===== src/rtl/memory_controller_pkg.sv =====
// Shared definitions for the memory controller: access sizes, FSM encoding,
// the LSB request record and small address/size helpers.
package memory_controller_pkg;

    localparam logic [1:0] SIZE_B = 2'd0;
    localparam logic [1:0] SIZE_H = 2'd1;
    localparam logic [1:0] SIZE_W = 2'd3;

    // Address bits [17:16] equal to this select the IO window.
    localparam logic [1:0] IO_SEL = 2'b11;

    typedef enum logic [1:0] {
        IDLE     = 2'd0,
        IF_READ  = 2'd1,
        LS_READ  = 2'd2,
        LS_WRITE = 2'd3
    } mc_state_e;

    typedef struct packed {
        logic [31:0] addr;
        logic [1:0]  size;
        logic        sign;
        logic        r_nw;
        logic [31:0] wdata;
    } lsb_req_t;

    // Size code 2 is undefined and behaves as a word.
    function automatic logic [2:0] byte_count(input logic [1:0] size);
        case (size)
            SIZE_B:  return 3'd1;
            SIZE_H:  return 3'd2;
            default: return 3'd4;
        endcase
    endfunction

    function automatic logic is_io(input logic [31:0] addr);
        return addr[17:16] == IO_SEL;
    endfunction

endpackage


===== src/rtl/memory_controller_load_extend.sv =====
// Combinational sign/zero extension of a byte or halfword load to 32 bits.
module load_extend
    import memory_controller_pkg::*;
(
    input  logic [31:0] word,
    input  logic [1:0]  size,
    input  logic        sign,
    output logic [31:0] result
);

    always_comb begin
        case (size)
            SIZE_B:  result = {{24{sign & word[7]}}, word[7:0]};
            SIZE_H:  result = {{16{sign & word[15]}}, word[15:0]};
            default: result = word;
        endcase
    end

endmodule


===== src/rtl/memory_controller.sv =====
// Byte-serial memory controller arbitrating between instruction fetch and
// load/store traffic onto an 8-bit RAM with one cycle of read latency.
module memory_controller
    import memory_controller_pkg::*;
(
    input  logic        clk,
    input  logic        rst,
    input  logic        rdy,
    input  logic        lsb_flag,
    input  logic        lsb_r_nw,
    input  logic        load_sign,
    input  logic [1:0]  data_size_to_mc,
    input  logic [31:0] data_addr,
    input  logic [31:0] data_write,
    output logic [31:0] data_read,
    output logic        data_rdy,
    output logic        lsb_enable,
    input  logic        if_flag,
    input  logic [31:0] if_addr,
    output logic [31:0] if_data,
    output logic        if_rdy,
    input  logic        mc_flush,
    input  logic [7:0]  mem_din,
    output logic [7:0]  mem_dout,
    output logic [31:0] mem_a,
    output logic        mem_wr,
    input  logic        io_buffer_full
);

    mc_state_e   state_q, state_d;
    lsb_req_t    req_q, eff_req;
    logic        req_valid_q, eff_valid;
    logic        start_lsb, start_if;
    logic [31:0] addr_q, wdata_q, rbuf_q, assembled, ext_word;
    logic [1:0]  size_q;
    logic        sign_q, wr_q;
    logic [2:0]  cyc_q, next_idx, n_cur;
    logic [1:0]  cap_idx;
    logic        read_done, write_done;
    logic        frz_q;
    logic [7:0]  din_q, din_eff;

    assign n_cur      = byte_count(size_q);
    assign next_idx   = cyc_q + 3'd1;
    assign cap_idx    = cyc_q[1:0] - 2'd1;
    assign mem_wr     = wr_q && rdy && !(is_io(addr_q) && io_buffer_full);
    assign read_done  = (state_q == IF_READ || state_q == LS_READ) && cyc_q == n_cur;
    assign write_done = state_q == LS_WRITE && mem_wr && cyc_q == n_cur - 3'd1;
    assign lsb_enable = rst && !req_valid_q && state_q != LS_READ && state_q != LS_WRITE;

    // After a freeze the RAM already reflects the held address, so the byte
    // that belonged to the pre-freeze address is replayed from din_q.
    assign din_eff = frz_q ? din_q : mem_din;

    // NOTE: every variable assigned here gets a default first so no latch is inferred.
    always_comb begin
        eff_req   = req_q;
        eff_valid = req_valid_q;
        if (lsb_flag) begin
            eff_req.addr  = data_addr;
            eff_req.size  = data_size_to_mc;
            eff_req.sign  = load_sign;
            eff_req.r_nw  = lsb_r_nw;
            eff_req.wdata = data_write;
            eff_valid     = 1'b1;
        end
        start_lsb = 1'b0;
        start_if  = 1'b0;
        state_d   = state_q;
        case (state_q)
            IDLE: begin
                if (eff_valid && !(mc_flush && eff_req.r_nw)) begin
                    start_lsb = 1'b1;
                    state_d   = eff_req.r_nw ? LS_READ : LS_WRITE;
                end else if (!eff_valid && if_flag && !mc_flush) begin
                    start_if = 1'b1;
                    state_d  = IF_READ;
                end
            end
            IF_READ, LS_READ: if (mc_flush || read_done) state_d = IDLE;
            LS_WRITE:         if (write_done) state_d = IDLE;
            default:          state_d = IDLE;
        endcase
    end

    always_comb begin
        assembled = rbuf_q;
        if (cyc_q != 3'd0) assembled[{cap_idx, 3'b000} +: 8] = din_eff;
    end

    load_extend u_load_extend (
        .word   (assembled),
        .size   (size_q),
        .sign   (sign_q),
        .result (ext_word)
    );

    // NOTE: sequential state uses non-blocking assignments so all registers update together.
    always_ff @(posedge clk) begin
        if (!rst)     state_q <= IDLE;
        else if (rdy) state_q <= state_d;
    end

    // Pending loads die on a flush; pending stores survive it.
    always_ff @(posedge clk) begin
        if (!rst) begin
            req_valid_q <= 1'b0;
            req_q       <= '0;
        end else if (rdy) begin
            if (start_lsb) begin
                req_valid_q <= 1'b0;
            end else if (lsb_flag && !(mc_flush && lsb_r_nw)) begin
                req_valid_q <= 1'b1;
                req_q       <= eff_req;
            end else if (mc_flush && req_q.r_nw) begin
                req_valid_q <= 1'b0;
            end
        end
    end

    always_ff @(posedge clk) begin
        if (!rst) begin
            frz_q <= 1'b0;
            din_q <= '0;
        end else begin
            frz_q <= !rdy;
            if (!rdy && !frz_q) din_q <= mem_din;
        end
    end

    always_ff @(posedge clk) begin
        if (!rst) begin
            addr_q    <= '0;
            wdata_q   <= '0;
            rbuf_q    <= '0;
            size_q    <= SIZE_B;
            sign_q    <= 1'b0;
            cyc_q     <= '0;
            wr_q      <= 1'b0;
            mem_a     <= '0;
            mem_dout  <= '0;
            data_rdy  <= 1'b0;
            if_rdy    <= 1'b0;
            data_read <= '0;
            if_data   <= '0;
        end else if (rdy) begin
            data_rdy <= 1'b0;
            if_rdy   <= 1'b0;
            case (state_q)
                IDLE: begin
                    cyc_q <= '0;
                    if (start_lsb) begin
                        addr_q  <= eff_req.addr;
                        size_q  <= eff_req.size;
                        sign_q  <= eff_req.sign;
                        wdata_q <= eff_req.wdata;
                        mem_a   <= eff_req.addr;
                        if (!eff_req.r_nw) begin
                            mem_dout <= eff_req.wdata[7:0];
                            wr_q     <= 1'b1;
                        end
                    end else if (start_if) begin
                        addr_q <= if_addr;
                        size_q <= SIZE_W;
                        sign_q <= 1'b0;
                        mem_a  <= if_addr;
                    end
                end
                IF_READ, LS_READ: begin
                    if (!mc_flush) begin
                        rbuf_q <= assembled;
                        if (read_done) begin
                            if (state_q == IF_READ) begin
                                if_data <= assembled;
                                if_rdy  <= 1'b1;
                            end else begin
                                data_read <= ext_word;
                                data_rdy  <= 1'b1;
                            end
                        end else begin
                            cyc_q <= next_idx;
                            if (next_idx < n_cur) mem_a <= addr_q + 32'(next_idx);
                        end
                    end
                end
                LS_WRITE: begin
                    if (write_done) begin
                        wr_q     <= 1'b0;
                        data_rdy <= 1'b1;
                    end else if (mem_wr) begin
                        cyc_q    <= next_idx;
                        mem_a    <= addr_q + 32'(next_idx);
                        mem_dout <= wdata_q[{next_idx[1:0], 3'b000} +: 8];
                    end
                end
                default: ;
            endcase
        end
    end

endmodule


===== config.mk =====
export PLATFORM = ihp-sg13g2
export DESIGN_NAME = memory_controller
export DESIGN_NICKNAME = d
export VERILOG_FILES = /design/src/rtl/memory_controller_pkg.sv /design/src/rtl/memory_controller_load_extend.sv /design/src/rtl/memory_controller.sv
export SDC_FILE = /design/constraint.sdc
export NUM_CORES = 1
export LEC_CHECK = 0
export ABC_AREA = 1
export BUFFER_PORTS_ARGS = -buffer_cell sg13g2_buf_4
export CORE_MARGIN = 25
export CORE_UTILIZATION = 45
export CTS_CLUSTER_SIZE = 6
export DETAILED_ROUTE_END_ITERATION = 7
export PLACE_DENSITY_LB_ADDON = 0.2
export SLEW_MARGIN = 25
export SYNTH_ARGS = -nofsm -noshare
export SYNTH_HDL_FRONTEND = slang
export SYNTH_HIERARCHICAL = 1
export SYNTH_SLANG_ARGS = --single-unit

===== constraint.sdc =====
create_clock -name clk -period 4.9 [get_ports clk]
set_clock_uncertainty 0.05 [all_clocks]
set_input_delay 0.98 -clock clk [delete_from_list [all_inputs] [get_ports clk]]
set_output_delay 0.98 -clock clk [all_outputs]
set_load 0.1 [all_outputs]

* After elaboration in Yosys (flattened, before gate mapping)
Cells that the tools add are included.
Widths: inputs -> output; s select.
** Word-level totals
- Bits in read-only memories :: 0
- Word-level logic and storage cells :: 158
- Memories :: 0
- Input port bits :: 115
- Latch bits :: 0
- Output and inout port bits :: 108
- Register bits :: 289
- Bits in writable memories :: 0
** Operators by class
- Eq/ne operators :: 20
- Multiplexer cells :: 56
- Order comparisons :: 1
- $add $sub $neg :: 5
- Reductions and logical operators :: 46
- Bitwise gates (word level) :: 5
- Shift-type cells :: 3
- Div/mod/pow operators :: 0
- $mul :: 0
** Operators by type and width (count)
- $mux 32 :: 8
- $pmux 32 s3 :: 1
- $mux 68 :: 1
- $pmux 32 s2 :: 1
- $mux 8 :: 5
- $add 32x3->32 :: 1
- $bwmux 32 :: 1
- $shift 8x7->32 const A :: 1
- $shiftx 32x6->8 :: 1
- $shiftx 8x7->32 :: 1
- $mux 1 :: 23
- $ne 2x2->1 const B :: 11
- $reduce_and 5->1 :: 4
- $logic_and 1x1->1 :: 17
- $pmux 8 s2 :: 1
- $mux 2 :: 6
- $mux 3 :: 4
- $reduce_and 3->1 :: 4
- $pmux 3 s3 :: 1
- $logic_not 1->1 :: 8
- $neg 5->7 :: 1
- $reduce_and 7->1 :: 1
- $eq 2x2->1 const B :: 3
- $eq 3x3->1 :: 2
- 19 further kinds :: 29

* Longest topological paths before layout
Gate-level depths: netlist (run 1).
- Word-level depth :: 10
- Mapped depth :: 20
- Mapped depth without buffers :: 18

* Modules after synthesis
The synthesis (run 1) kept the hierarchy.
** Modules (own cells, without submodules)
- memory_controller :: area each 26547.7 µm², sequential area each 14157.8 µm², cells each 1799, times used 1
- load_extend :: area each 540.7 µm², sequential area each 0.0 µm², cells each 67, times used 1

* Least setup slack after synthesis (run 1)
OpenSTA, ideal clock, no wires.
- Path type :: input-to-output
- From :: in rst
- To :: out lsb_enable
- Data arrival time :: 2224 ps
- Path buffers :: 2
- Setup slack :: 1646 ps
- Stages :: 4
- Data required time :: 3870 ps
- Path through :: buf_1 inv_1 buf_1 nor3_1
** Between the ends
- Word-level cells in the longest chain between the ends :: 3
** Ends and longest elaborated chain
- from (decl) :: RTL line memory_controller.sv:7 : input logic rst,
- $logic_and 1x1->1 (3 in series) :: RTL line memory_controller.sv:49 : assign lsb_enable = rst && !req_valid_q && state_q != LS_READ && state_q != LS_WRITE;
- to (decl) :: RTL line memory_controller.sv:17 : output logic lsb_enable,
No other way between the ends.

* Worst setup path after layout (run 1)
- From :: reg cyc_q[0]
- To :: reg mem_a[27]
** Between the ends
- Word-level cells in the longest chain between the ends :: 6
- Elaborated cells between the ends (all ways) :: 17
- Those cells by class :: add/sub: 2; order compare: 1; eq/ne: 5; mux: 6; reduce/logical: 3
** Ends and longest elaborated chain
- from (decl) :: RTL line memory_controller.sv:37 : logic [2:0] cyc_q, next_idx, n_cur;
- from (signal assigned) :: RTL line memory_controller.sv:181 : cyc_q <= next_idx;
- from (signal assigned) :: RTL line memory_controller.sv:191 : cyc_q <= next_idx;
- $add 3x1->3 :: RTL line memory_controller.sv:44 : assign next_idx = cyc_q + 3'd1;
- $add 32x3->32 :: RTL line memory_controller.sv:182, memory_controller.sv:192
- $mux 32 :: RTL line memory_controller.sv:182 : if (next_idx < n_cur) mem_a <= addr_q + 32'(next_idx);
- $mux 32 :: RTL line memory_controller.sv:172 : if (read_done) begin
- $mux 32 :: RTL line memory_controller.sv:170 : if (!mc_flush) begin
- $pmux 32 s3 :: RTL line memory_controller.sv:149 : case (state_q)
- to (signal assigned) :: RTL line memory_controller.sv:157 : mem_a <= eff_req.addr;
- to (signal assigned) :: RTL line memory_controller.sv:182
- to (signal assigned) :: RTL line memory_controller.sv:192 : mem_a <= addr_q + 32'(next_idx);
- to (decl) :: RTL line memory_controller.sv:25 : output logic [31:0] mem_a,
Parallel ways exist; a longest one is shown, timed or not. The select of a mux whose other input is x is not followed.
A chain may end at the register's enable or synchronous reset.

==> results by group, run 1 <==
Global routing
  • GRT Residual Overflow: 0
  • Antenna violations before repair: 0
  • Largest net degree at the start of global routing: 9
  • All-Layer GR Usage: 9.27%
  • First-pass GRT wire length: 96,300 um
  • Vias in the first global route: 14,000

Setup path
  • Crit-path max cell delay: 320 ps
  • Worst Path Max Fanout: 6
  • CP Cell Sequence: buf_1 -> nand2_2 -> xnor2_1 -> inv_2 -> nand2_2 -> nand2_2 -> nand4_1 -> nor3_2 -> nand4_1 -> nor3_2 -> nand3_1 -> nor3_2 -> nand3_1 -> nor2_2 -> nand2b_2 -> xnor2_1 -> o21ai_1 -> a21oi_1
  • Highest-delay cell along the critical path: nand4_1
  • Arr. time, crit path: 3520 ps
  • Category of the critical setup timing path: flop to flop
  • Worst r2r path cells: 18
  • Required @ worst endpoint: 5050 ps
  • Crit end category: flop
  • Critical path startpoint category: flop

CTS
  • CTS buffer count: 58
  • Worst skew pair latency: 330 ps
  • Setup Fix Bufs, Post-CTS: 0
  • Clock transition at path regs: 20 ps
  • Clock Sinks: 289
  • CTS tree: built
  • Htree depth: 3
  • Post_cts resized: 0
  • Max Buffers Root-to-Sink: 3
  • Post-CTS Hold Buffers: 0
  • Root buf cell: buf_8

Min path
  • Min-delay worst type: flop to flop
  • Hold path cells: 2

Yosys
  • FF+latch count, synth: 289
  • Largest family of logic cells by synthesized area: compound AO/OA/AOI/OAI gates
  • Cell taking the most area after synthesis: dfrbpq_1
  • Compound-Gate Fraction of Synth Area: 25.2%
  • Cell area after synthesis: 27,100 um2
  • Register area share after synthesis: 52.3%
  • Largest cells by area after synthesis: dfrbpq_1 (52%), o21ai_1 (12%), a21oi_1 (12%), nand2_1 (5.5%), inv_1 (4.7%)
  • Syn Area/Cell: 14.5 um2
  • Post-synthesis simple-gate area fraction: 12.5%
  • Synth warnings: 4
  • Multiplexer area fraction after synthesis: 0%
  • Synth top area share: 52.3%
  • XOR/XNOR Fraction of Synth Area: 1.02%
  • Netlist cell types: 29
  • Syn Inst Count: 1,866

Placement
  • Routability congestion estimate: 0.578
  • PortBufs: 222
  • DP Cell Count: 2,422
  • Placed cell areas: 32,700 um2
  • Final HPWL DP: 51,000 um

Detailed routing
  • Avg WL per Cell: 25.3 um
  • Drt total wl: 63,000 um
  • Router iterations before antenna repair: 5
  • Antenna Nets Post-Route: 0
  • Vias/cell: 5.51
  • DR iter-0 viols: 742
  • Drt drc: 0
  • Vias post-DR: 13,700

Die
  • Die X: 295 um
  • DIE AREA: 87,200 um2
  • # Taps: 0
  • Die H: 295 um
  • Core ar.: 59,200 um2
  • Num rows: 64
  • I/O pin count: 223
  • Starting density of the core: 45.7%

Timing
  • Max-fanout violation count: 0
  • Worst-margin pin slew: 449 ps
  • Final hold viol count: 0
  • Sum Neg Setup Slack: 0 ps
  • Peak Freq: 297 MHz
  • Max-Slew Margin vs Limit: 82.1%
  • RSZ-0062 raised after global routing: no
  • Period utilization: 68.7%
  • Period minus WS final: 3370 ps
  • Setup violators final: 0
  • Slew Limit Fails: 0

Finish
  • Final Non-Filler Cells: 2,489
  • Share of cells above drive strength 1: 12.3%
  • Fillers: 3,226
  • Inserted Diodes: 0
  • Area growth syn-to-layout: 30.8%
  • Final net count: 2,597
  • Design area: 35,400 um2

Flow run
  • Max_cap viols: 0

Power and ir drop
  • PwrDens: 199 nW/um2
  • Leak pwr: 1700 nW
  • VDD IR max: 5.76 mV

Run status
  • Run status: finished clean
[cell families after synthesis]
family,Yosys count
AO/OA/AOI/OAI,744
XOR/XNOR,19
buffers and inverters,383
flip-flops,289
other,1
AND/OR/NAND/NOR,430
[registers in the layout (all words and copies together) (netlist names)]
| signal | cells |
|---|---|
| addr_q | 32 |
| cyc_q | 3 |
| data_rdy | 1 |
| data_read | 32 |
| din_q | 8 |
| frz_q | 1 |
| if_data | 32 |
| if_rdy | 1 |
| mem_a | 32 |
| mem_dout | 8 |
| rbuf_q | 32 |
| req_q | 68 |
| req_valid_q | 1 |
| sign_q | 1 |
| size_q | 2 |
| state_q | 2 |
| wdata_q | 32 |
| wr_q | 1 |
[worst max-delay path, delay by kind of cell, from the launching register on]
kind	cells	cell delay, ps
buffers and inverters	2	260
flip-flops	1	210
XOR/XNOR	2	280
AND/OR/NAND/NOR	12	2250
AO/OA/AOI/OAI	2	200
[cell usage in the layout (no fill, tap or decap), types with 3 or more instances in the layout]
master / n
o21ai_1: 362
a21oi_1: 353
dfrbpq_1: 289
tiehi: 289
inv_1: 235
buf_4: 222
nand2_1: 207
buf_1: 193
nor2_1: 119
buf_16: 56
nand2b_1: 34
nand3_1: 21
nor3_1: 17
a22oi_1: 17
xnor2_1: 15
a21o_1: 10
buf_8: 9
nor2b_1: 8
nand2_2: 5
nor4_1: 5
xor2_1: 4
nor3_2: 4
nand3b_1: 3
nand2b_2: 3
[worst paths after layout]
path                            start                        to  slack (ps)
max             cyc_q[0]$_SDFFE_PN0P_    mem_a[27]$_SDFFE_PN0P_        1530
min          if_data[20]$_SDFFE_PN0P_  if_data[20]$_SDFFE_PN0P_         240
max reg2reg     cyc_q[0]$_SDFFE_PN0P_    mem_a[27]$_SDFFE_PN0P_        1530
min reg2reg  if_data[20]$_SDFFE_PN0P_  if_data[20]$_SDFFE_PN0P_         240
[final cells by class]
type | count | area, um2 | area share (%)
clock buffers | 65 | 2750 | 7.77
clock inverters | 2 | 16.3 | 0.0461
inverters | 236 | 1290 | 3.64
multi-input cells | 1193 | 10500 | 29.6
flip-flops and latches | 289 | 14200 | 40.0
tie cells | 289 | 2100 | 5.92
repair buffers | 415 | 4620 | 13.0
[cell usage after synthesis, drive strengths merged]
cell,instances
nand2b,37
nand3b,3
a221oi,1
nor2,120
nand3,21
a22oi,17
buf,147
nand2,212
o21ai,362
a21o,10
tiehi,1
nor2b,9
xnor2,15
xor2,4
dfrbpq,289
nand4,2
nor3,21
inv,236
nor4,5
a21oi,354
[report_power, final]
| group | internal, mW | switching [mW] | total [mW] |
|---|---|---|---|
| combinational | 0.283 | 0.675 | 0.958 |
| sequential | 3.44 | 0.0693 | 3.51 |
| clock | 1.78 | 0.806 | 2.59 |
[stage by stage]
stage	hold slack [ps]	setup WS [ps]	power (mW)	util, %
final	236	1530	7.06	59.8
after global routing	249	1240	7.28	59.8
after CTS	239	1610	7.07	59.8
after detailed placement	229	1560	4.49	55.2
after global placement	228	1740	4.47	55.2
after floorplan	215	1650	4.16	-
[routing by layer]
metal	routed length [um]	GRT usage, %	vias to the layer above	part of all wire, %
Metal1	-	-	7340	-
Metal2	32500	22.4	6139	52
Metal3	29000	15.3	241	46
Metal4	1350	0.0677	4	2.1
Metal5	45	0	-	0.071
No activity file was read; power rests on OpenSTA's default activity.
==> run 2: changes to the inputs <==
--- a/config.mk
+++ b/config.mk
@@ -5,7 +5,7 @@
 export SDC_FILE = /design/constraint.sdc
 export NUM_CORES = 1
 export LEC_CHECK = 0
-export ABC_AREA = 1
+export ABC_AREA = 0
 export BUFFER_PORTS_ARGS = -buffer_cell sg13g2_buf_4
 export CORE_MARGIN = 25
 export CORE_UTILIZATION = 45
==> constraint.sdc (replaced) <==
create_clock -name clk -period 3.12 [get_ports clk]
set_clock_uncertainty 0.05 [all_clocks]
set_input_delay 0.624 -clock clk [delete_from_list [all_inputs] [get_ports clk]]
set_output_delay 0.624 -clock clk [all_outputs]
set_load 0.1 [all_outputs]
==> results by group, run 2 <==
Global routing
  • Antenna violations before repair: 0
  • First-pass GRT wire length: 99,700 um
  • Vias in the first global route: 14,000
  • All-Layer GR Usage: 9.12%
  • Largest net degree at the start of global routing: 9
  • GRT Residual Overflow: 0

Yosys
  • Syn Area/Cell: 16.5 um2
  • Cell area after synthesis: 29,300 um2
  • Synth top area share: 48.3%
  • FF+latch count, synth: 289
  • Count leader, synth: dfrbpq_1
  • List of most frequent post-synthesis cells: dfrbpq_1 (289), nor2_1 (216), a21oi_1 (197)
  • Largest cells by area after synthesis: dfrbpq_1 (48%), mux2_1 (11%), a21oi_1 (6.1%), nor2_1 (5.3%), and2_1 (3.7%)
  • Synth warnings: 4
  • Netlist cell types: 38
  • Register area share after synthesis: 48.3%
  • Cell taking the most area after synthesis: dfrbpq_1
  • Syn Inst Count: 1,775
  • Most used DFF post-synth: dfrbpq_1

Finish
  • Largest register FFs: 68
  • Share of cells above drive strength 1: 13.0%
  • Register with the most flip-flops: req_q
  • Area growth syn-to-layout: 26.4%
  • Most frequent cells in the layout: dfrbpq_1 (289), tiehi (289), buf_4 (222)
  • Inserted Diodes: 0
  • Final net count: 2,460
  • Fillers: 3,487

Timing
  • RSZ-0062 raised after global routing: no
  • Period utilization: 73.8%
  • Final worst slack: 817 ps
  • Worst-margin pin slew: 734 ps
  • Max-fanout violation count: 0
  • Setup violators final: 0
  • Final hold viol count: 0
  • Peak Freq: 434 MHz
  • Period minus WS final: 2300 ps
  • Sum Neg Setup Slack: 0 ps
  • Worst hold slack: 244 ps
  • Slew Limit Fails: 0
  • Max-Slew Margin vs Limit: 70.7%

Die
  • # Taps: 0
  • DIE AREA: 93,200 um2
  • Num rows: 67
  • Die H: 305 um
  • Core ar.: 64,400 um2
  • Die X: 305 um
  • Starting density of the core: 45.5%
  • I/O pin count: 223

Setup path
  • Beginning of the critical path: cyc_q[1]$_SDFFE_PN0P_
  • Critical path startpoint category: flop
  • Arr. time, crit path: 2450 ps
  • Worst Path Max Fanout: 8
  • Origin of the critical flop-to-flop path: cyc_q[1]$_SDFFE_PN0P_
  • Crit end category: flop
  • Category of the critical setup timing path: flop to flop
  • Required @ worst endpoint: 3270 ps

CTS
  • Post-CTS Hold Buffers: 0
  • Root buf cell: buf_8
  • Worst skew pair latency: 340 ps
  • Clock Sinks: 289
  • CTS buffer count: 58
  • Htree depth: 3
  • Max Buffers Root-to-Sink: 3
  • Clock transition at path regs: 20 ps
  • Post_cts resized: 0
  • CTS tree: built
  • Setup Fix Bufs, Post-CTS: 0

Min path
  • Min-delay worst type: flop to flop
  • Hold_sp: mem_a[20]$_SDFFE_PN0P_

Detailed routing
  • Drt drc: 0
  • Antenna Nets Post-Route: 0
  • DR iter-0 viols: 683
  • Vias post-DR: 13,300
  • Routed Metal3 length: 29,800 um
  • Drt total wl: 65,600 um
  • DR WL Metal4: 1520 um
  • Vias/cell: 5.64
  • Avg WL per Cell: 27.9 um
  • DRT Metal2 WL: 34,300 um
  • Router iterations before antenna repair: 5

Placement
  • Place WS: 685 ps
  • Routability congestion estimate: 0.533
  • Final HPWL DP: 52,500 um
  • PortBufs: 222

Flow run
  • Max_cap viols: 0

Run status
  • Run status: finished clean

Power and ir drop
  • VDD IR max: 9.34 mV
  • Leak pwr: 1940 nW
  • PwrDens: 279 nW/um2
run 2: report_power, final:
group | switching [mW] | internal, mW
sequential | 0.0710 | 5.19
combinational | 0.613 | 0.371
clock | 1.27 | 2.80
total | 1.96 | 8.36
run 2: stage by stage:
| step | util (%) | cell area, um2 | power, mW | std cells |
|---|---|---|---|---|
| 4_1_cts | 57.5 | 37100 | 10.4 | 2352 |
| 5_1_grt | 57.5 | 37100 | 10.6 | 2352 |
| 3_3_place_gp | 53.2 | 34300 | 6.28 | 2285 |
| 3_5_place_dp | 53.2 | 34300 | 6.29 | 2285 |
| 2_1_floorplan | - | 31400 | 5.97 | 2063 |
| 6_report | 57.5 | 37100 | 10.3 | 2352 |
run 2: cell type report:
cell class	instances	area [um2]	area share, %
timing repair buffer	410	4610	12.4
tie	289	2100	5.66
inverter	9	49.0	0.132
multi-input combinational	1288	13400	36.1
clock inverter	2	16.3	0.0441
clock buffer	65	2750	7.43
sequential	289	14200	38.2
run 2: kinds of logic after synthesis:
group / count (synthesis) / synth area share, %
and+or+nand+nor: 752 / 21.5
buffers and inverters: 197 / 6.10
AOI/OAI and AO/OA: 319 / 10.4
xor gates and xnor gates: 29 / 1.44
other: 1 / 0.0248
muxes: 188 / 12.2
DFF: 289 / 48.3
run 2: routing by layer:
| metal | track usage (%) | share of wire, % | vias to the layer above |
|---|---|---|---|
| Metal1 | - | - | 7068 |
| Metal4 | 0.302 | 2.3 | 6 |
| Metal5 | 0 | 0.015 | - |
| Metal3 | 15.1 | 45 | 223 |
| Metal2 | 21.8 | 52 | 5960 |
run 2: worst paths after layout:
path	end	slack (ps)	cells past startpoint
min reg2reg	mem_a[20]$_SDFFE_PN0P_	240	2
max	mem_a[17]$_SDFFE_PN0P_	820	9
min	mem_a[20]$_SDFFE_PN0P_	240	2
max reg2reg	mem_a[17]$_SDFFE_PN0P_	820	9
run 2: critical path: stages (launching register included):
cell and delay [ps]:
dfrbpq_1 170, buf_1 190, buf_1 210, and3_1 220, a221oi_1 90, or3_1 180
a221oi_1 600, buf_2 270, nand3_1 100, o21ai_1 90
==> run 3: changes to the inputs <==
==> constraint.sdc (replaced) <==
create_clock -name clk -period 2.1 [get_ports clk]
set_clock_uncertainty 0.05 [all_clocks]
set_input_delay 0.42 -clock clk [delete_from_list [all_inputs] [get_ports clk]]
set_output_delay 0.42 -clock clk [all_outputs]
set_load 0.1 [all_outputs]
==> results by group, run 3 (same netlist as run 2, synthesis figures left out) <==
Detailed routing
  • Router iterations before antenna repair: 5
  • Drt drc: 0
  • Vias/cell: 5.65
  • Avg WL per Cell: 28.0 um
  • Vias post-DR: 13,400
  • Drt total wl: 66,400 um
  • DRT Metal2 WL: 34,800 um
  • DR WL Metal4: 1600 um
  • DR iter-0 viols: 663
  • Antenna Nets Post-Route: 0
  • Routed Metal3 length: 30,000 um

Global routing
  • Grt Metal2 use: 22.2%
  • Gr busiest metal: Metal2
  • First-pass GRT wire length: 101,000 um
  • Vias in the first global route: 14,100
  • GRT Residual Overflow: 0
  • All-Layer GR Usage: 9.20%
  • Metal3 usage: 15.1%
  • Metal4 Track Usage GR: 0.206%
  • Antenna violations before repair: 0
  • Largest net degree at the start of global routing: 9

Timing
  • Final worst slack: 235 ps
  • Peak Freq: 536 MHz
  • Period minus WS final: 1860 ps
  • Sum Neg Setup Slack: 0 ps
  • Period utilization: 88.8%
  • Final hold viol count: 0
  • Worst hold slack: 220 ps
  • Max-fanout violation count: 0
  • RSZ-0062 raised after global routing: no
  • Slew Limit Fails: 0
  • Worst-margin pin slew: 432 ps
  • Max-Slew Margin vs Limit: 82.8%
  • Setup violators final: 0

Power and ir drop
  • Clk pwr share: 39.4%
  • Sw Pwr: 2.90 mW
  • Net Sw Frac: 18.9%
  • Leak pwr: 1950 nW
  • PwrDens: 412 nW/um2
  • P_int: 12.4 mW
  • Sequential power share: 50.9%
  • Comb power frac: 9.7%
  • Final Power: 15.4 mW
  • VDD IR max: 13.9 mV

CTS
  • Setup Fix Bufs, Post-CTS: 0
  • Htree depth: 3
  • Clock Sinks: 289
  • Post-CTS Hold Buffers: 0
  • Worst skew pair latency: 330 ps
  • CTS buffer count: 58
  • Max Buffers Root-to-Sink: 3
  • Post_cts resized: 0
  • Root buf cell: buf_8
  • CTS tree: built
  • Clock transition at path regs: 30 ps

Finish
  • Final net count: 2,478
  • Fillers: 3,411
  • Inserted Diodes: 0
  • Register with the most flip-flops: req_q
  • Register area: 14,200 um2
  • Largest register FFs: 68
  • Area growth syn-to-layout: 27.2%
  • Most frequent cells in the layout: dfrbpq_1 (289), tiehi (289), buf_4 (226)
  • Multi-input gate area: 13,400 um2
  • Share of cells above drive strength 1: 14.0%

Die
  • Starting density of the core: 45.5%
  • Core ar.: 64,400 um2
  • Die H: 305 um
  • Die X: 305 um
  • I/O pin count: 223
  • Num rows: 67
  • # Taps: 0
  • DIE AREA: 93,200 um2

Min path
  • Hold path cells: 3
  • Hold_sp: mem_din[5]
  • Min-delay worst type: input pin to flop
  • WHS Endpoint: din_q[5]$_SDFFE_PN0P_

Setup path
  • RR Endpoint: if_data[22]$_SDFFE_PN0P_
  • Critical path startpoint category: flop
  • Worst r2r path cells: 9
  • CP Cell Sequence: nor2b_1 -> mux2_1 -> a22oi_1 -> or4_1 -> or2_1 -> buf_1 -> buf_1 -> nand2b_1 -> a21oi_1
  • CP top delay family: simple AND/OR/NAND/NOR gates
  • Reg2reg setup slack: 240 ps
  • Highest-delay cell along the critical path: dfrbpq_1
  • Worst path most repeated cell: buf_1
  • Crit end category: flop
  • Arr. time, crit path: 2020 ps
  • Bufs and invs on worst path: 2
  • Worst Path Max Fanout: 8
  • Required @ worst endpoint: 2250 ps
  • Category of the critical setup timing path: flop to flop
  • Origin of the critical flop-to-flop path: cyc_q[0]$_SDFFE_PN0P_
  • Crit-path max cell delay: 280 ps

Flow run
  • Max_cap viols: 0

Run status
  • Run status: finished clean

Placement
  • Routability congestion estimate: 0.540
  • PortBufs: 222
  • Final HPWL DP: 53,100 um
  • Place WS: 104 ps
[run 3: cell type report]
class / count / share of cell area (%)
Inverter: 9 / 0.131
Sequential cell: 289 / 38.0
Clock inverter: 2 / 0.0438
Multi-Input combinational cell: 1288 / 35.9
Clock buffer: 65 / 7.38
Timing Repair Buffer: 428 / 13.0
Tie cell: 289 / 5.63
[run 3: worst max path at each step]
stage,start,endpoint,depth (start not counted)
6_report,cyc_q[0]$_SDFFE_PN0P_,if_data[22]$_SDFFE_PN0P_,9
5_1_grt,cyc_q[0]$_SDFFE_PN0P_,if_data[22]$_SDFFE_PN0P_,9
4_1_cts,cyc_q[0]$_SDFFE_PN0P_,if_data[22]$_SDFFE_PN0P_,9
3_5_place_dp,lsb_flag,req_q[14]$_SDFFE_PN0P_,8
3_3_place_gp,lsb_flag,req_q[21]$_SDFFE_PN0P_,8
2_1_floorplan,rst,lsb_enable,5
[run 3: metal layers]
layer	up-vias	part of all wire [%]
Metal3	203	45
Metal2	6081	52
Metal1	7102	-
Metal5	-	0.023
Metal4	5	2.4
[run 3: worst register-to-register path, stage by stage (launching register included)]
cell	delay (ps)
dfrbpq_1	280
nor2b_1	230
mux2_1	180
a22oi_1	60
or4_1	180
or2_1	240
buf_1	160
buf_1	140
nand2b_1	120
a21oi_1	90
[run 3: through the flow]
| step | util [%] | instances | cell area (um2) |
|---|---|---|---|
| global route | 57.9 | 2370 | 37300 |
| detailed placement | 53.6 | 2303 | 34500 |
| floorplan | - | 2063 | 31400 |
| CTS | 57.9 | 2370 | 37300 |
| global placement | 53.6 | 2303 | 34500 |
| finish | 57.9 | 2370 | 37300 |
[run 3: power groups by stage]
stage	Combinational [mW]	Clock (mW)	Sequential, mW
2_1_floorplan	0.809	0	8.05
3_3_place_gp	1.47	0	7.87
3_5_place_dp	1.48	0	7.88
4_1_cts	1.49	6.09	7.82
5_1_grt	1.62	6.31	7.83
6_report	1.49	6.04	7.82
